This design was run with modified .lib files in place of the original ASAP7 PDK's. Gate delays, capacitances and power were changed (see the excerpt below), so these are not the results of the original ASAP7. The PDK's .lef, .gds and wire RC files are unchanged.

===== src/rtl/mbt_pixel_engine_if.sv =====
// Bus between the pixel-sweep controller and the Mandelbrot engine.
// MBT_PACK4_EN widens fb_data to four packed escape counts.
interface mbt_pixel_engine_if #(
    parameter int unsigned ADDR_W = 19,
    parameter int unsigned ITER_W = 8
);
`ifdef MBT_PACK4_EN
    localparam int unsigned DATA_W = 4 * ITER_W;
`else
    localparam int unsigned DATA_W = ITER_W;
`endif

    logic              start;
    logic [15:0]       i_x;
    logic [15:0]       i_y;
    logic              mbt_response;
    logic              busy;
    logic              fb_we;
    logic [ADDR_W-1:0] fb_addr;
    logic [DATA_W-1:0] fb_data;
    logic [2:0]        DBG_state;

    modport master (
        output start, i_x, i_y,
        input  mbt_response, busy, fb_we, fb_addr, fb_data, DBG_state
    );

    modport slave (
        input  start, i_x, i_y,
        output mbt_response, busy, fb_we, fb_addr, fb_data, DBG_state
    );
endinterface


===== src/rtl/mbt_pixel_engine.sv =====
// Fixed-point Q4.12 Mandelbrot escape-count engine for groups of 4 pixels.
// Optional MBT_PACK4_EN: one packed frame-buffer write per group instead of four.
module mbt_pixel_engine #(
    parameter int unsigned FB_W     = 800,
    parameter int unsigned ITER_W   = 8,
    parameter int unsigned MAX_ITER = 255,
    parameter int unsigned ADDR_W   = 19,
    parameter int          X_MIN    = -10240,
    parameter int          X_STEP   = 18,
    parameter int          Y_MIN    = -5120,
    parameter int          Y_STEP   = 17
) (
    input  logic                clk,
    input  logic                rst,
    input  logic                soft_rst,
    mbt_pixel_engine_if.slave   bus
);
`ifdef MBT_PACK4_EN
    localparam int unsigned DATA_W = 4 * ITER_W;
`else
    localparam int unsigned DATA_W = ITER_W;
`endif

    typedef enum logic [2:0] {
        IDLE  = 3'd0,
        SETUP = 3'd1,
        ITER  = 3'd2,
        WRITE = 3'd3,
        DONE  = 3'd4
    } state_t;

    localparam logic signed [32:0] ESC_LIM  = 33'sd67108864;
    localparam logic [ITER_W-1:0]  ITER_CAP = ITER_W'(MAX_ITER);

    state_t             state;
    logic [15:0]        x_q;
    logic [15:0]        y_q;
    logic [1:0]         lane;
    logic [ITER_W-1:0]  iter;
    logic signed [15:0] c_re;
    logic signed [15:0] c_im;
    logic signed [15:0] zr;
    logic signed [15:0] zi;

    logic              resp_q;
    logic              busy_q;
    logic              we_q;
    logic [ADDR_W-1:0] addr_q;
    logic [DATA_W-1:0] data_q;
`ifdef MBT_PACK4_EN
    logic [3*ITER_W-1:0] pack_q;
`endif

    // Datapath: pixel constants, squared terms, escape test and next z
    logic signed [15:0] c_re_n;
    logic signed [15:0] c_im_n;
    logic signed [31:0] zr2;
    logic signed [31:0] zi2;
    logic signed [31:0] zrzi;
    logic signed [32:0] mag;
    logic               escaped;
    logic signed [15:0] zr_n;
    logic signed [15:0] zi_n;
    logic               stop_iter;

    assign c_re_n    = 16'(X_MIN + $signed(32'(x_q) + 32'(lane)) * X_STEP);
    assign c_im_n    = 16'(Y_MIN + $signed(32'(y_q)) * Y_STEP);
    assign zr2       = 32'(zr) * 32'(zr);
    assign zi2       = 32'(zi) * 32'(zi);
    assign zrzi      = 32'(zr) * 32'(zi);
    assign mag       = 33'(zr2) + 33'(zi2);
    assign escaped   = mag > ESC_LIM;
    // 2*zrzi then [27:12] is the same bit window as zrzi[26:11]
    assign zr_n      = 16'((zr2 - zi2) >>> 12) + c_re;
    assign zi_n      = 16'(zrzi >>> 11) + c_im;
    assign stop_iter = escaped || (iter == ITER_CAP);

    always_ff @(posedge clk) begin
        if (rst || soft_rst) begin
            state  <= IDLE;
            x_q    <= '0;
            y_q    <= '0;
            lane   <= '0;
            iter   <= '0;
            c_re   <= '0;
            c_im   <= '0;
            zr     <= '0;
            zi     <= '0;
            resp_q <= 1'b0;
            busy_q <= 1'b0;
            we_q   <= 1'b0;
            addr_q <= '0;
            data_q <= '0;
`ifdef MBT_PACK4_EN
            pack_q <= '0;
`endif
        end else begin
            resp_q <= 1'b0;
            we_q   <= 1'b0;
            case (state)
                IDLE: begin
                    if (bus.start) begin
                        x_q    <= bus.i_x;
                        y_q    <= bus.i_y;
                        lane   <= 2'd0;
                        busy_q <= 1'b1;
                        state  <= SETUP;
                    end
                end
                SETUP: begin
                    c_re  <= c_re_n;
                    c_im  <= c_im_n;
                    zr    <= '0;
                    zi    <= '0;
                    iter  <= '0;
                    state <= ITER;
                end
                ITER: begin
                    if (stop_iter) begin
                        state <= WRITE;
`ifdef MBT_PACK4_EN
                        if (lane == 2'd3) begin
                            we_q   <= 1'b1;
                            addr_q <= ADDR_W'((32'(y_q) * FB_W + 32'(x_q)) >> 2);
                            data_q <= {iter, pack_q};
                        end else begin
                            pack_q[32'(lane) * ITER_W +: ITER_W] <= iter;
                        end
`else
                        we_q   <= 1'b1;
                        addr_q <= ADDR_W'(32'(y_q) * FB_W + 32'(x_q) + 32'(lane));
                        data_q <= iter;
`endif
                    end else begin
                        zr   <= zr_n;
                        zi   <= zi_n;
                        iter <= iter + ITER_W'(1);
                    end
                end
                WRITE: begin
                    if (lane == 2'd3) begin
                        resp_q <= 1'b1;
                        state  <= DONE;
                    end else begin
                        lane  <= lane + 2'd1;
                        state <= SETUP;
                    end
                end
                DONE: begin
                    busy_q <= 1'b0;
                    state  <= IDLE;
                end
                default: begin
                    busy_q <= 1'b0;
                    state  <= IDLE;
                end
            endcase
        end
    end

    assign bus.mbt_response = resp_q;
    assign bus.busy         = busy_q;
    assign bus.fb_we        = we_q;
    assign bus.fb_addr      = addr_q;
    assign bus.fb_data      = data_q;
    assign bus.DBG_state    = state;
endmodule


===== src/flat_wrapper.sv =====
// flat-port wrapper written by rule: the top's interface ports become plain ports
module mbt_pixel_engine_flat 
#(
    parameter int unsigned FB_W     = 800,
    parameter int unsigned ITER_W   = 8,
    parameter int unsigned MAX_ITER = 255,
    parameter int unsigned ADDR_W   = 19,
    parameter int          X_MIN    = -10240,
    parameter int          X_STEP   = 18,
    parameter int          Y_MIN    = -5120,
    parameter int          Y_STEP   = 17
)
  (clk, rst, soft_rst, bus_start, bus_i_x, bus_i_y, bus_mbt_response, bus_busy, bus_fb_we, bus_fb_addr, bus_fb_data, bus_DBG_state);
  mbt_pixel_engine_if #(.ADDR_W(ADDR_W), .ITER_W(ITER_W)) bus_i ();
  input  logic clk;
  input  logic rst;
  input  logic soft_rst;
  input wire logic [$bits(bus_i.start)-1:0] bus_start;
  input wire logic [$bits(bus_i.i_x)-1:0] bus_i_x;
  input wire logic [$bits(bus_i.i_y)-1:0] bus_i_y;
  output wire logic [$bits(bus_i.mbt_response)-1:0] bus_mbt_response;
  output wire logic [$bits(bus_i.busy)-1:0] bus_busy;
  output wire logic [$bits(bus_i.fb_we)-1:0] bus_fb_we;
  output wire logic [$bits(bus_i.fb_addr)-1:0] bus_fb_addr;
  output wire logic [$bits(bus_i.fb_data)-1:0] bus_fb_data;
  output wire logic [$bits(bus_i.DBG_state)-1:0] bus_DBG_state;
  assign bus_i.start = bus_start;
  assign bus_i.i_x = bus_i_x;
  assign bus_i.i_y = bus_i_y;
  assign bus_mbt_response = bus_i.mbt_response;
  assign bus_busy = bus_i.busy;
  assign bus_fb_we = bus_i.fb_we;
  assign bus_fb_addr = bus_i.fb_addr;
  assign bus_fb_data = bus_i.fb_data;
  assign bus_DBG_state = bus_i.DBG_state;
  mbt_pixel_engine #(.FB_W(FB_W), .ITER_W(ITER_W), .MAX_ITER(MAX_ITER), .ADDR_W(ADDR_W), .X_MIN(X_MIN), .X_STEP(X_STEP), .Y_MIN(Y_MIN), .Y_STEP(Y_STEP)) u_core (.clk(clk), .rst(rst), .soft_rst(soft_rst), .bus(bus_i));
endmodule

===== config.mk =====
export PLATFORM = asap7
export DESIGN_NAME = mbt_pixel_engine_flat
export DESIGN_NICKNAME = d
export VERILOG_FILES = /design/src/rtl/mbt_pixel_engine_if.sv /design/src/rtl/mbt_pixel_engine.sv /design/src/flat_wrapper.sv
export SDC_FILE = /design/constraint.sdc
export NUM_CORES = 2
export LEC_CHECK = 0
export ABC_AREA = 1
export ABC_CLOCK_PERIOD_IN_PS = 1120
export BUFFER_PORTS_ARGS = -buffer_cell BUFx4_ASAP7_75t_R
export CORE_MARGIN = 1
export CORE_UTILIZATION = 44
export CORNER = TC
export CTS_CLUSTER_DIAMETER = 30
export DETAILED_ROUTE_END_ITERATION = 7
export MAX_ROUTING_LAYER = M5
export PLACE_DENSITY = 0.68
export SLEW_MARGIN = 10
export SYNTH_ARGS = -nofsm -noshare
export SYNTH_HDL_FRONTEND = slang
export SYNTH_SLANG_ARGS = --single-unit
export TC_NLDM_LIB_FILES = /design/modified/asap7sc7p5t_AO_RVT_TT_nldm_211120.lib /design/modified/asap7sc7p5t_INVBUF_RVT_TT_nldm_220122.lib /design/modified/asap7sc7p5t_OA_RVT_TT_nldm_211120.lib /design/modified/asap7sc7p5t_SIMPLE_RVT_TT_nldm_211120.lib /design/modified/asap7sc7p5t_SEQ_RVT_TT_nldm_220123.lib

===== constraint.sdc =====
# times in ps, capacitances in fF
create_clock -name clk -period 1120 [get_ports clk]
set_input_delay 224 -clock clk [delete_from_list [all_inputs] [get_ports clk]]
set_output_delay 224 -clock clk [all_outputs]
set_load 5 [all_outputs]

===== asap7_excerpts/config.mk =====
# Some lines of asap7/config.mk
# A value set with ?= is a default, which the design's own settings replace.
export DONT_USE_CELLS          = *x1p*_ASAP7* *xp*_ASAP7*
export DONT_USE_CELLS          += SDF* ICG*
export IO_PLACER_H             ?= M4
export IO_PLACER_V             ?= M5
export PLACE_DENSITY ?= 0.60
export MIN_ROUTING_LAYER       ?= M2
export MIN_CLK_ROUTING_LAYER   ?= M4
export MAX_ROUTING_LAYER       ?= M7

===== asap7_excerpts/tech.lef =====
# Some lines of asap7/lef/asap7_tech_1x_201209.lef
LAYER M1
  TYPE ROUTING ;
  DIRECTION VERTICAL ;
  PITCH 0.036 ;
  WIDTH 0.018 ;
END M1
LAYER M2
  TYPE ROUTING ;
  DIRECTION HORIZONTAL ;
  WIDTH 0.018 ;
  PITCH 0.045 0.036 ;
END M2
LAYER M3
  TYPE ROUTING ;
  DIRECTION VERTICAL ;
  PITCH 0.036 ;
  WIDTH 0.018 ;
END M3
LAYER M4
  TYPE ROUTING ;
  DIRECTION HORIZONTAL ;
  PITCH 0.048 ;
  WIDTH 0.024 ;
END M4
LAYER M5
  TYPE ROUTING ;
  DIRECTION VERTICAL ;
  PITCH 0.048 ;
  WIDTH 0.024 ;
END M5
LAYER M6
  TYPE ROUTING ;
  DIRECTION HORIZONTAL ;
  PITCH 0.064 ;
  WIDTH 0.032 ;
END M6
LAYER M7
  TYPE ROUTING ;
  DIRECTION VERTICAL ;
  PITCH 0.064 ;
  WIDTH 0.032 ;
  TYPE ROUTING ;
  DIRECTION VERTICAL ;
END M7
# Some lines of asap7/lef/asap7sc7p5t_28_R_1x_220121a.lef
SITE asap7sc7p5t
  CLASS CORE ;
  SIZE 0.054 BY 0.270 ;
END asap7sc7p5t

===== asap7_excerpts/setRC.tcl =====
# Some lines of asap7/setRC.tcl
# kohm/um and fF/um, for estimates until the routed wires are extracted.
set_layer_rc -layer M2 -resistance 4.62311E-02 -capacitance 1.84542E-01
set_layer_rc -layer M3 -resistance 3.63251E-02 -capacitance 1.53955E-01
set_layer_rc -layer M4 -resistance 2.03083E-02 -capacitance 1.89434E-01
set_layer_rc -layer M5 -resistance 1.93005E-02 -capacitance 1.71593E-01
set_layer_rc -layer M6 -resistance 1.18619E-02 -capacitance 1.76146E-01
set_layer_rc -layer M7 -resistance 1.25311E-02 -capacitance 1.47030E-01
set_wire_rc -signal -resistance 3.23151E-02 -capacitance 1.73323E-01
set_wire_rc -clock -resistance 5.13971E-02 -capacitance 1.44549E-01

===== asap7_excerpts/modified/cells.lib =====
/* modified .lib (not the original values) */
/* An excerpt, not the whole library; the values are the modified ones that the flow read. Cells:
   for some kinds of gate, the type with the most instances after synthesis. It also covers part of
   the worst setup path after layout. Delay tables are given for some arcs of that path, cut to the
   rows and columns near its slews and loads. Of an arc's conditions, only those that set its delay
   on the path are kept. Further tables are examples, with their first few index points only. All
   files have the units and conditions of the first. Other cells, attributes and tables are omitted.
   */
/* /design/modified/asap7sc7p5t_AO_RVT_TT_nldm_211120.lib (modified) */
library (asap7sc7p5t_AO_RVT_TT_nldm_211120) {
  delay_model : table_lookup;
  capacitive_load_unit (1,ff);
  leakage_power_unit : "1pW";
  time_unit : "1ps";
  voltage_unit : "1V";
  nom_voltage : 0.7;
  lu_table_template (delay_template_7x7_x1) {
    variable_1 : input_net_transition;
    variable_2 : total_output_net_capacitance;
  }
  cell (AO21x1_ASAP7_75t_R) {
    area : 0.08748;
    leakage_power () {
      value : 155.306;
    }
    pin (Y) {
      direction : output;
      function : "(A1 * A2) + (B)";
    }
    pin (A1) {
      direction : input;
      capacitance : 0.500422;
    }
    pin (A2) {
      direction : input;
      capacitance : 0.513018;
    }
    pin (B) {
      direction : input;
      capacitance : 0.513663;
    }
  }
  cell (AOI21x1_ASAP7_75t_R) {
    area : 0.11664;
    pin (Y) {
      direction : output;
      function : "(!A1 * !B) + (!A2 * !B)";
      timing () {
        related_pin : "A1";
        timing_sense : negative_unate;
        timing_type : combinational;
        cell_fall (delay_template_7x7_x1) {
          index_1 ("10, 20");
          index_2 ("1.44, 2.88, 5.76");
          values ( \
            "8.4091, 11.4174, 17.3401", \
            "10.7109, 13.8388, 19.7033" \
          );
        }
      }
    }
    pin (A1) {
      direction : input;
      capacitance : 1.00127;
    }
    pin (A2) {
      direction : input;
      capacitance : 0.86696;
    }
    pin (B) {
      direction : input;
      capacitance : 1.02093;
    }
  }
}
/* /design/modified/asap7sc7p5t_INVBUF_RVT_TT_nldm_220122.lib (modified) */
library (asap7sc7p5t_INVBUF_RVT_TT_nldm_211120) {
  lu_table_template (delay_template_7x7_x1) {
    variable_1 : input_net_transition;
    variable_2 : total_output_net_capacitance;
  }
  cell (BUFx2_ASAP7_75t_R) {
    area : 0.0729;
    leakage_power () {
      value : 219.646;
    }
    pin (Y) {
      direction : output;
      function : "A";
    }
    pin (A) {
      direction : input;
      capacitance : 0.699905;
    }
  }
  cell (BUFx3_ASAP7_75t_R) {
    area : 0.08748;
    pin (Y) {
      direction : output;
      function : "A";
      timing () {
        related_pin : "A";
        timing_sense : positive_unate;
        timing_type : combinational;
        cell_fall (delay_template_7x7_x1) {
          index_1 ("10, 20, 40");
          index_2 ("11.52, 23.04, 46.08");
          values ( \
            "22.3173, 31.4594, 49.5112", \
            "24.8228, 33.9565, 51.9893", \
            "29.603, 38.6506, 56.6527" \
          );
        }
      }
    }
    pin (A) {
      direction : input;
      capacitance : 0.824763;
    }
  }
  cell (INVx1_ASAP7_75t_R) {
    area : 0.04374;
    leakage_power () {
      value : 80.8309;
    }
    pin (Y) {
      direction : output;
      function : "!A";
    }
    pin (A) {
      direction : input;
      capacitance : 0.576533;
    }
  }
  cell (INVx3_ASAP7_75t_R) {
    area : 0.0729;
    pin (Y) {
      direction : output;
      function : "!A";
      timing () {
        related_pin : "A";
        timing_sense : negative_unate;
        timing_type : combinational;
        cell_rise (delay_template_7x7_x1) {
          index_1 ("10, 20, 40");
          index_2 ("5.76, 11.52, 23.04");
          values ( \
            "15.3287, 24.1112, 41.6748", \
            "19.6545, 28.388, 45.9244", \
            "26.6851, 37.1464, 54.776" \
          );
        }
      }
    }
    pin (A) {
      direction : input;
      capacitance : 1.64318;
    }
  }
}
/* /design/modified/asap7sc7p5t_OA_RVT_TT_nldm_211120.lib (modified) */
library (asap7sc7p5t_OA_RVT_TT_nldm_211120) {
  lu_table_template (delay_template_7x7_x1) {
    variable_1 : input_net_transition;
    variable_2 : total_output_net_capacitance;
  }
  cell (OA21x2_ASAP7_75t_R) {
    area : 0.10206;
    leakage_power () {
      value : 229.39;
    }
    pin (Y) {
      direction : output;
      function : "(A1 * B) + (A2 * B)";
      timing () {
        related_pin : "A1";
        timing_sense : positive_unate;
        timing_type : combinational;
        cell_rise (delay_template_7x7_x1) {
          index_1 ("5, 10, 20");
          index_2 ("1.44, 2.88");
          values ( \
            "22.0866, 25.9483", \
            "23.6792, 27.5382", \
            "27.1454, 30.9459" \
          );
        }
      }
    }
    pin (A1) {
      direction : input;
      capacitance : 0.698902;
    }
    pin (A2) {
      direction : input;
      capacitance : 0.736963;
    }
    pin (B) {
      direction : input;
      capacitance : 0.721544;
    }
  }
}
/* /design/modified/asap7sc7p5t_SIMPLE_RVT_TT_nldm_211120.lib (modified) */
library (asap7sc7p5t_SIMPLE_RVT_TT_nldm_211120) {
  lu_table_template (delay_template_7x7_x1) {
    variable_1 : input_net_transition;
    variable_2 : total_output_net_capacitance;
  }
  power_lut_template (power_template_7x7_x1) {
    variable_1 : input_transition_time;
    variable_2 : total_output_net_capacitance;
  }
  cell (AND2x2_ASAP7_75t_R) {
    area : 0.08748;
    leakage_power () {
      value : 296.576;
    }
    pin (Y) {
      direction : output;
      function : "(A * B)";
    }
    pin (A) {
      direction : input;
      capacitance : 0.66699;
    }
    pin (B) {
      direction : input;
      capacitance : 0.726324;
    }
  }
  cell (AND3x1_ASAP7_75t_R) {
    area : 0.08748;
    pin (Y) {
      direction : output;
      function : "(A * B * C)";
      timing () {
        related_pin : "C";
        timing_sense : positive_unate;
        timing_type : combinational;
        cell_rise (delay_template_7x7_x1) {
          index_1 ("40, 80, 160");
          index_2 ("11.52, 23.04");
          values ( \
            "57.7652, 93.2014", \
            "61.6374, 97.0967", \
            "66.9566, 102.568" \
          );
        }
      }
    }
    pin (A) {
      direction : input;
      capacitance : 0.813862;
    }
    pin (B) {
      direction : input;
      capacitance : 0.763161;
    }
    pin (C) {
      direction : input;
      capacitance : 0.76216;
    }
  }
  cell (FAx1_ASAP7_75t_R) {
    area : 0.20412;
    leakage_power () {
      value : 347.99;
    }
    pin (CON) {
      direction : output;
      function : "(!A * !B) + (!A * !CI) + (!B * !CI)";
      internal_power () {
        related_pin : "CI";
        when : "(!A * B)";
        rise_power (power_template_7x7_x1) {
          index_1 ("5, 10, 20");
          index_2 ("0.72, 1.44, 2.88");
          values ( \
            "0.176954, 0.177641, 0.178292", \
            "0.175702, 0.176307, 0.177107", \
            "0.171882, 0.173717, 0.174852" \
          );
        }
      }
    }
    pin (SN) {
      direction : output;
      function : "(A * B * !CI) + (A * !B * CI) + (!A * B * CI) + (!A * !B * !CI)";
      timing () {
        related_pin : "CON";
        timing_sense : negative_unate;
        timing_type : combinational_fall;
        when : "(A * B * !CI)";
        cell_fall (delay_template_7x7_x1) {
          index_1 ("40, 80, 160");
          index_2 ("0.72, 1.44");
          values ( \
            "14.8121, 18.7714", \
            "19.2953, 24.7441", \
            "24.956, 32.3674" \
          );
        }
      }
    }
    pin (A) {
      direction : input;
      capacitance : 1.6808;
    }
    pin (B) {
      direction : input;
      capacitance : 1.83697;
    }
    pin (CI) {
      direction : input;
      capacitance : 1.3749;
    }
  }
  cell (NAND2x1_ASAP7_75t_R) {
    area : 0.08748;
    leakage_power () {
      value : 104.921;
    }
    pin (Y) {
      direction : output;
      function : "(!A) + (!B)";
      timing () {
        related_pin : "B";
        timing_sense : negative_unate;
        timing_type : combinational;
        cell_fall (delay_template_7x7_x1) {
          index_1 ("40, 80");
          index_2 ("0.72, 1.44");
          values ( \
            "15.6135, 20.448", \
            "19.3371, 25.8794" \
          );
        }
      }
    }
    pin (A) {
      direction : input;
      capacitance : 1.0595;
    }
    pin (B) {
      direction : input;
      capacitance : 1.05965;
    }
  }
  cell (NOR2x1_ASAP7_75t_R) {
    area : 0.08748;
    leakage_power () {
      value : 146.892;
    }
    pin (Y) {
      direction : output;
      function : "(!A * !B)";
      timing () {
        related_pin : "A";
        timing_sense : negative_unate;
        timing_type : combinational;
        cell_fall (delay_template_7x7_x1) {
          index_1 ("10, 20, 40, 80");
          index_2 ("0.72, 1.44");
          values ( \
            "9.53625, 11.7839", \
            "12.4315, 14.9484", \
            "16.4794, 20.0108", \
            "22.2826, 26.7617" \
          );
        }
      }
      internal_power () {
        related_pin : "B";
        rise_power (power_template_7x7_x1) {
          index_1 ("5, 10");
          index_2 ("0.72, 1.44");
          values ( \
            "0.166499, 0.169762", \
            "0.16122, 0.166241" \
          );
        }
      }
    }
    pin (A) {
      direction : input;
      capacitance : 1.16158;
    }
    pin (B) {
      direction : input;
      capacitance : 1.17993;
    }
  }
  cell (OR2x2_ASAP7_75t_R) {
    area : 0.08748;
    pin (Y) {
      direction : output;
      function : "(A) + (B)";
      timing () {
        related_pin : "B";
        timing_sense : positive_unate;
        timing_type : combinational;
        cell_fall (delay_template_7x7_x1) {
          index_1 ("5, 10, 20, 40");
          index_2 ("1.44, 2.88, 5.76, 11.52");
          values ( \
            "16.6003, 19.1115, 23.2516, 30.5704", \
            "17.5921, 20.0914, 24.2483, 31.5777", \
            "19.9448, 22.4447, 26.6051, 33.9384", \
            "24.2843, 26.8216, 31.0032, 38.3542" \
          );
        }
      }
    }
    pin (A) {
      direction : input;
      capacitance : 0.53712;
    }
    pin (B) {
      direction : input;
      capacitance : 0.55201;
    }
  }
  cell (OR3x1_ASAP7_75t_R) {
    area : 0.08748;
    leakage_power () {
      value : 196.585;
    }
    pin (Y) {
      direction : output;
      function : "(A) + (B) + (C)";
    }
    pin (A) {
      direction : input;
      capacitance : 0.627;
    }
    pin (B) {
      direction : input;
      capacitance : 0.586246;
    }
    pin (C) {
      direction : input;
      capacitance : 0.586549;
    }
  }
  cell (XNOR2x2_ASAP7_75t_R) {
    area : 0.16038;
    pin (Y) {
      direction : output;
      function : "(A * B) + (!A * !B)";
      timing () {
        related_pin : "B";
        timing_sense : positive_unate;
        timing_type : combinational;
        when : "A";
        cell_fall (delay_template_7x7_x1) {
          index_1 ("5, 10, 20");
          index_2 ("1.44, 2.88, 5.76");
          values ( \
            "16.74, 19.0524, 22.8423", \
            "17.5316, 19.8494, 23.6416", \
            "19.086, 21.4078, 25.1978" \
          );
        }
      }
    }
    pin (A) {
      direction : input;
      capacitance : 1.14773;
    }
    pin (B) {
      direction : input;
      capacitance : 1.10961;
    }
  }
  cell (XOR2x2_ASAP7_75t_R) {
    area : 0.16038;
    leakage_power () {
      value : 519.27;
    }
    pin (Y) {
      direction : output;
      function : "(A * !B) + (!A * B)";
      internal_power () {
        related_pin : "B";
        when : "!A";
        rise_power (power_template_7x7_x1) {
          index_1 ("5, 10");
          index_2 ("1.44, 2.88");
          values ( \
            "0.148544, 0.15319", \
            "0.146442, 0.151344" \
          );
        }
      }
    }
    pin (A) {
      direction : input;
      capacitance : 1.08659;
    }
    pin (B) {
      direction : input;
      capacitance : 1.147;
    }
  }
}
/* /design/modified/asap7sc7p5t_SEQ_RVT_TT_nldm_220123.lib (modified) */
library (asap7sc7p5t_SEQ_RVT_TT_nldm_220123) {
  lu_table_template (delay_template_7x7) {
    variable_1 : input_net_transition;
    variable_2 : total_output_net_capacitance;
  }
  cell (DFFHQNx1_ASAP7_75t_R) {
    area : 0.2916;
    leakage_power () {
      value : 296.361;
    }
    pin (QN) {
      direction : output;
      function : "IQN";
      timing () {
        related_pin : "CLK";
        timing_sense : non_unate;
        timing_type : rising_edge;
        cell_fall (delay_template_7x7) {
          index_1 ("5, 10");
          index_2 ("1.44, 2.88");
          values ( \
            "38.4781, 44.7981", \
            "39.7985, 46.1192" \
          );
        }
      }
    }
    pin (CLK) {
      direction : input;
      capacitance : 0.422515;
    }
    pin (D) {
      direction : input;
      capacitance : 0.497352;
    }
    ff (IQN,IQNN) {
      clocked_on : "CLK";
      next_state : "!D";
    }
  }
}

# results with the modified .lib
After elaboration in Yosys (flattened, before gate mapping) --
Cells that the tools add are included. Widths: inputs -> output; s select.
Storage, ports and cells: output and inout bits 33, bits in registers 139
Operators by class: bitwise logic cells 3, add/sub/neg operators 11, multiply operators 6, equal/unequal tests 9, reductions and logical operators 14, $lt $le $gt $ge 1, muxes and demuxes 17
Operators by type and width (count):
- $mul 16x16->32 | 2
- $pmux 16 s2 | 2
- $add 32x32->33 | 1
- $gt 33x28->1 const B | 1
- $add 16x16->16 | 2
- $mul 32x5->15 const B | 1
- $mux 16 | 2
- $sub 28x28->28 | 1
- $mul 16x16->27 | 1
- $add 19x16->19 | 1
- $add 19x2->19 | 1
- $add 16x2->17 | 1
- $add 14x16->16 const A | 1
- $add 15x16->16 const A | 1
- $mul 16x5->14 const B | 1
- $mul 16x5->16 const B | 1
- $pmux 8 s2 | 1
- $pmux 3 s4 | 1
- $reduce_and 2->1 | 5
- $mux 3 | 3
- $add 8x1->8 const B | 1
- $eq 8x8->1 const B | 1
- $mux 8 | 1
- $eq 3x2->1 const B | 2
- 16 further kinds | 26

Depth between registers and ports, before layout --
word-level depth 6, depth in mapped cells 45, depth with buffers taken out 43

Worst setup path after synthesis --
Ideal clock, no wire load.
path kind flip-flop to flip-flop, start register u_core.zi[4], end register u_core.zr[15], slack 143.4 ps, data required time 1104.5 ps, buffers on the path 3, cell stages (with the launch flop) 44, data arrival time 961.1 ps, library setup time 15.5 ps, path through DFFHQNx1 -> BUFx2 -> BUFx2 -> BUFx2 -> NOR2x1 -> FAx1 -> INVx1 -> FAx1 -> INVx1 -> FAx1 -> INVx1 -> FAx1 -> INVx1 -> FAx1 -> INVx1 -> FAx1 -> NOR2x1 -> NOR2x1 -> [... 8 more ...] -> INVx1 -> OR2x2 -> AOI21x1 -> AOI21x1 -> INVx1 -> AOI21x1 -> INVx1 -> AO21x1 -> FAx1 -> INVx1 -> FAx1 -> INVx1 -> MAJx2 -> AOI21x1 -> AOI21x1 -> XNOR2x2 -> NAND2x1 -> AOI21x1
On the way: longest elaborated chain between the ends 6
Ends and longest elaborated chain:
- from (decl) | line mbt_pixel_engine.sv:43 | logic signed [15:0] zi;
- from (signal assigned) | line mbt_pixel_engine.sv:136 | zi <= zi_n;
- $mul 16x16->32 * | line mbt_pixel_engine.sv:69 | assign zi2 = 32'(zi) * 32'(zi);
- $add 32x32->33 | line mbt_pixel_engine.sv:71 | assign mag = 33'(zr2) + 33'(zi2);
- $gt 33x28->1 | line mbt_pixel_engine.sv:72 | assign escaped = mag > ESC_LIM;
- $logic_or 1x1->1 | line mbt_pixel_engine.sv:76 | assign stop_iter = escaped || (iter == ITER_CAP);
- $ne 2x2->1 (no source line)
- $reduce_and 2->1 (no source line)
- to (signal assigned) | line mbt_pixel_engine.sv:135 | zr <= zr_n;
- to (decl) | line mbt_pixel_engine.sv:42 | logic signed [15:0] zr;
Mark *: on every way between the ends. The rest lies on a longest branch, timed or not. The select of a mux whose other input is x is not followed. A chain may end at the register's enable or synchronous reset.

Worst setup path in the final report --
start register u_core.zi[1], end register u_core.zi[3]
On the way: longest elaborated chain between the ends 6
Ends and longest elaborated chain (line):
- $mul 16x16->32 | mbt_pixel_engine.sv:69
- $add 32x32->33 | mbt_pixel_engine.sv:71
- $gt 33x28->1 | mbt_pixel_engine.sv:72
- $logic_or 1x1->1 | mbt_pixel_engine.sv:76
- $ne 2x2->1 (no source line)
- $reduce_and 2->1 (no source line)
Several ways; a longest one is shown, not always the timed one. The select of a mux whose other input is x is not followed.

Use of the excerpt's cells after synthesis --
Cells by type:
- INVx1 | count 1036, area of all instances 45.315 µm²
- XOR2x2 | count 645, area of all instances 103.445 µm²
- NOR2x1 | count 632, area of all instances 55.287 µm²
- FAx1 | count 506, area of all instances 103.285 µm²
- BUFx2 | count 291, area of all instances 21.214 µm²
- AO21x1 | count 278, area of all instances 24.319 µm²
- AND2x2 | count 263, area of all instances 23.007 µm²
- AOI21x1 | count 192, area of all instances 22.395 µm²
- OA21x2 | count 151, area of all instances 15.411 µm²
- DFFHQNx1 | count 138, area of all instances 40.241 µm²
- NAND2x1 | count 110, area of all instances 9.623 µm²
- XNOR2x2 | count 105, area of all instances 16.840 µm²
- OR3x1 | count 61, area of all instances 5.336 µm²
- AND3x1 | count 52, area of all instances 4.549 µm²
- OR2x2 | count 39, area of all instances 3.412 µm²
- BUFx3 | count 3, area of all instances 0.262 µm²
- INVx3 | count 1, area of all instances 0.073 µm²
- types not in the excerpt (19) | count 337, area of all instances 43.098 µm²
- all cells | count 4840, area of all instances 537.113 µm²

Worst setup path after layout, arc by arc --
Extracted parasitics: loads include the wires, and delays are computed at the effective capacitance, not at the whole load.
Launch: path kind flip-flop to flip-flop, launch clock arrival 62.6 ps
Arcs:
- DFFHQNx1 | pins CLK to QN, edge in and out rise to fall, input wire delay 0.0 ps, slew at the input 8.9 ps, fanout 1, load 1.62 fF, arc delay 40.2 ps, output arrival 102.8 ps
- BUFx6f | pins A to Y, edge in and out fall to fall, input wire delay 0.1 ps, slew at the input 20.1 ps, fanout 33, load 46.84 fF, arc delay 18.5 ps, output arrival 121.4 ps
- INVx1 | pins A to Y, edge in and out fall to rise, input wire delay 28.8 ps, slew at the input 99.3 ps, fanout 7, load 5.65 fF, arc delay 67.1 ps, output arrival 217.2 ps
- BUFx3 | pins A to Y, edge in and out rise to rise, input wire delay 0.3 ps, slew at the input 82.0 ps, fanout 11, load 10.35 fF, arc delay 32.0 ps, output arrival 249.6 ps
- NOR2x1 | pins A to Y, edge in and out rise to fall, input wire delay 0.5 ps, slew at the input 27.9 ps, fanout 1, load 0.65 fF, arc delay 13.7 ps, output arrival 263.8 ps
- INVx1 | pins A to Y, edge in and out fall to rise, input wire delay 0.0 ps, slew at the input 12.9 ps, fanout 2, load 3.87 fF, arc delay 25.5 ps, output arrival 289.4 ps
- AND3x1 | pins C to Y, edge in and out rise to rise, input wire delay 0.3 ps, slew at the input 43.7 ps, fanout 10, load 12.30 fF, arc delay 58.8 ps, output arrival 348.5 ps
- XOR2x2 | pins B to Y, edge in and out rise to fall, input wire delay 2.4 ps, slew at the input 93.1 ps, fanout 1, load 1.54 fF, arc delay 24.9 ps, output arrival 375.8 ps
- FAx1 | pins CI to CON, edge in and out fall to rise, input wire delay 0.1 ps, slew at the input 8.7 ps, fanout 2, load 3.97 fF, arc delay 36.6 ps, output arrival 412.5 ps
- FAx1 | pins CON to SN, edge in and out rise to fall, input wire delay 0.0 ps, slew at the input 71.3 ps, fanout 1, load 0.66 fF, arc delay 17.9 ps, output arrival 430.3 ps
- INVx1 | pins A to Y, edge in and out fall to rise, input wire delay 0.0 ps, slew at the input 22.0 ps, fanout 1, load 1.72 fF, arc delay 19.5 ps, output arrival 449.9 ps
- FAx1 | pins A to SN, edge in and out rise to rise, input wire delay 0.1 ps, slew at the input 23.7 ps, fanout 1, load 0.73 fF, arc delay 32.0 ps, output arrival 482.0 ps
- [... 15 more ...]
- AO21x1 | pins A1 to Y, edge in and out fall to fall, input wire delay 0.1 ps, slew at the input 31.6 ps, fanout 2, load 1.66 fF, arc delay 22.7 ps, output arrival 897.6 ps
- AO21x1 | pins B to Y, edge in and out fall to fall, input wire delay 0.1 ps, slew at the input 11.9 ps, fanout 1, load 0.80 fF, arc delay 16.4 ps, output arrival 914.1 ps
- AO21x1 | pins A1 to Y, edge in and out fall to fall, input wire delay 0.1 ps, slew at the input 7.5 ps, fanout 1, load 1.14 fF, arc delay 15.9 ps, output arrival 930.1 ps
- XNOR2x2 | pins B to Y, edge in and out fall to fall, input wire delay 0.1 ps, slew at the input 9.1 ps, fanout 1, load 0.63 fF, arc delay 16.1 ps, output arrival 946.3 ps
- OR2x2 | pins B to Y, edge in and out fall to fall, input wire delay 0.0 ps, slew at the input 5.8 ps, fanout 1, load 1.02 fF, arc delay 16.0 ps, output arrival 962.4 ps
- AOI211x1 | pins B to Y, edge in and out fall to rise, input wire delay 0.1 ps, slew at the input 7.0 ps, fanout 1, load 1.05 fF, arc delay 11.1 ps, output arrival 973.6 ps
- AOI21x1 | pins A1 to Y, edge in and out rise to fall, input wire delay 0.1 ps, slew at the input 16.3 ps, fanout 2, load 3.80 fF, arc delay 14.3 ps, output arrival 987.9 ps
- BUFx3 | pins A to Y, edge in and out fall to fall, input wire delay 1.4 ps, slew at the input 22.5 ps, fanout 21, load 16.89 fF, arc delay 25.6 ps, output arrival 1014.9 ps
- OR2x2 | pins B to Y, edge in and out fall to fall, input wire delay 6.0 ps, slew at the input 39.0 ps, fanout 9, load 8.75 fF, arc delay 34.2 ps, output arrival 1055.0 ps
- INVx3 | pins A to Y, edge in and out fall to rise, input wire delay 0.2 ps, slew at the input 28.6 ps, fanout 9, load 13.76 fF, arc delay 34.0 ps, output arrival 1089.3 ps
- NAND2x1 | pins B to Y, edge in and out rise to fall, input wire delay 2.2 ps, slew at the input 55.4 ps, fanout 1, load 1.32 fF, arc delay 21.5 ps, output arrival 1113.0 ps
- AOI21x1 | pins A1 to Y, edge in and out fall to rise, input wire delay 0.1 ps, slew at the input 25.8 ps, fanout 1, load 0.63 fF, arc delay 9.8 ps, output arrival 1123.0 ps
At the end point: data arrival time 1123.0 ps, data required time 1167.1 ps, slack 44.1 ps

# results with the modified .lib
==> flow_summary.ini <==
[floorplan]
start_util = 0.442
core_area_um2 = 1220
dieArea_um2 = 1360
fp.dieW_um = 36.9
fp-row-count = 129
io_pins = 69
die_h_um = 36.9

[cts]
cts_hold_buf = 0
clockRootBuffer = BUFx8
cts_buffers = 17
cts_setup_buffers = 0
htreeDepth = 4
clockBufferDepth = 2
clkSlewWorstSetupHoldPaths_ps = 9
clk_latency_ps = 64
cts_tree = built
ctsResizeCount = 0
numClockSinks = 138

[synthesis]
avgSynthCellArea_um2 = 0.111
synth_compound_gate_area_share = 0.180
yosys_warnings = 1
synth_fp_nets = 5382
async_flop_share = 0
synth_comb_area_leader = XOR/XNOR gates
synth-xor-area-share = 0.224
seq_area_frac_synth = 0.0749
synthCells = 4840
synthSimpleGateAreaFrac = 0.191
yosysUniqueCellTypes = 36
ys_ff_latch = 138
netlist_area_um2 = 537
synth_ff_type = DFFHQNx1
synthAdderAreaFrac = 0.203

[cells_and_area]
stdcell_area_um2 = 549
area_growth_pct = 2.20
diodes = 0
drive_above_1_share = 0.312
final_nets = 5272
fill_cells = 6167

[power]
p_per_area_nw_per_um2 = 757
p_leak_uw = 1.04
ir_worst_vdd_mv = 1.74

[global_routing]
grt_overflow = 0
grt_start_max_net_pins = 65
grt_pass1_wl_mm = 19.4
grt_pass1_vias = 35488
grt_usage = 0.146

[sta]
final-setup-viol-count = 0
min_period_ps = 1076
tns_ps = 0
slew_viol_final = 0
fin_skew_ps = 6.75
fin_crit_sh = 0.961
rsz0062_at_grt = no
slew_headroom = 0.332
worst_pin_slew_ps = 214
timing.final.hold_violations = 0
fmax_mhz = 929

[worst_setup_path]
crit_start = u_core.zi[1]
max_stage_delay_ps = 81
cp_slowest_cell = FAx1
critPathBufInv = 11
start_kind = register
end_kind = register
cp_common_cell = INVx1
cp_top_family = buffers and inverters
crit_required_ps = 1167
crit_arrival_ps = 1123
crit_type = register to register
critical_path.max_fanout = 33
timing.rr.start = u_core.zi[1]

[detailed_routing]
drc = 0
via_per_inst = 7.42
dr.pass1.iters = 6
dr.max_layer_used = M5
wl_per_cell_um = 2.49
routed_wl_mm = 12.6
drt_iter0_markers = 773
wl_m4_mm = 1.63
ant_nets = 0
wl_m2_mm = 4.21
routed-wl-m3_mm = 6.60
num_vias = 37578

[placed_design]
hpwl_mm = 10.3
gp_congestion = 0.701
port_buffers = 68
place_area_um2 = 540

[run]
maxCapViolations = 0

[hold_path]
hold_class = register to register
min_from = u_core.bus.fb_data[5]

[status]
outcome = complete, no violations
-- cells in the mapped netlist, types with 19 or more instances --
master | number | area (µm²)
OR3x1 | 61 | 5.34
OAI21x1 | 19 | 2.22
AOI22x1 | 25 | 3.65
DFFHQNx1 | 138 | 40.2
AND2x2 | 263 | 23.0
OA21x2 | 151 | 15.4
AOI21x1 | 192 | 22.4
AO32x1 | 130 | 15.2
BUFx2 | 291 | 21.2
AND3x1 | 52 | 4.55
FAx1 | 506 | 103
NAND2x1 | 110 | 9.62
MAJx2 | 45 | 5.90
INVx1 | 1036 | 45.3
AO22x1 | 56 | 7.35
AO21x1 | 278 | 24.3
NOR2x1 | 632 | 55.3
XOR2x2 | 645 | 103
XNOR2x2 | 105 | 16.8
OR2x2 | 39 | 3.41
-- area by class of cell --
class	instances	area [µm²]	area share
multi-input combinational	3361	429	0.781
sequential	138	40.3	0.0733
inverter	1041	45.7	0.0833
clock inverter	13	2.61	0.00475
clock buffer	19	5.95	0.0108
timing repair buffer	171	16.1	0.0294
tap	323	9.42	0.0172
-- kinds of logic after synthesis --
family | Yosys count
and+or+nand+nor | 1169
buffers and inverters | 1341
adders and majority gates | 551
DFF | 138
AOI/OAI and AO/OA | 890
xor gates and xnor gates | 751
-- metrics by stage --
step	utilization	hold slack [ps]	instances	worst slack (ps)	power (µW)
finish	0.452	38.6	5066	44.1	415
global route	0.452	39.6	5066	10.9	424
global placement	0.445	37.6	5034	80.1	251
floorplan	-	36.5	4840	143	243
detailed placement	0.445	38.1	5034	69.0	252
CTS	0.452	38.7	5066	64.3	417
-- final timing paths --
| check | end | slack, ps | cells after the start |
|---|---|---|---|
| worst max register to register | u_core.zi[3] | 44 | 36 |
| worst min register to register | u_core.bus.fb_data[5] | 39 | 1 |
| worst max-delay path | u_core.zi[3] | 44 | 36 |
| worst min-delay path | u_core.bus.fb_data[5] | 39 | 1 |
-- power by group --
group	total (µW)	switching, µW	internal (µW)
combinational	65.7	36.5	28.2
sequential	182	3.92	178
clock	167	81.7	85.5
total	415	122	292
-- layer usage --
layer  GRT usage  vias to the layer above
M1             -                    13421
M2         0.250                    21447
M3         0.248                     2515
M4        0.0320                      195
M5        0.0122                        0
M6             -                        0
M7             -                        -
-- cells in the final DEF (no fill, tap or decap), types with 4 or more instances in the layout --
| master | n |
|---|---|
| FAx1 | 506 |
| DFFHQNx1 | 137 |
| AND2x2 | 263 |
| BUFx4 | 68 |
| OA211x2 | 11 |
| AOI22x1 | 25 |
| INVx3 | 5 |
| NAND2x1 | 110 |
| NOR2x1 | 632 |
| AO22x1 | 56 |
| AO221x1 | 14 |
| AO21x1 | 278 |
| AO32x1 | 130 |
| MAJx2 | 45 |
| BUFx16f | 18 |
| AOI21x1 | 192 |
| XNOR2x2 | 105 |
| AO31x2 | 5 |
| OR3x1 | 61 |
| AOI211x1 | 8 |
| INVx1 | 1034 |
| BUFx3 | 100 |
| OA21x2 | 151 |
| AND3x1 | 52 |
| OR2x2 | 39 |
| INVx2 | 4 |
| OAI21x1 | 19 |
| AND4x1 | 4 |
| NOR2x2 | 4 |
| XOR2x2 | 645 |
-- registers in the layout (all words and copies together), names as in the netlist --
register / flops
u_core.y_q: 16
u_core.c_im: 16
u_core.zi: 16
u_core.bus.DBG_state: 3
u_core.iter: 8
u_core.bus.fb_we: 1
u_core.zr: 16
u_core.c_re: 15
u_core.bus.mbt_response: 1
u_core.lane: 2
u_core.bus.fb_data: 8
u_core.x_q: 16
u_core.bus.fb_addr: 19
u_core.bus.busy: 1
(Power assumes the default switching activity.)
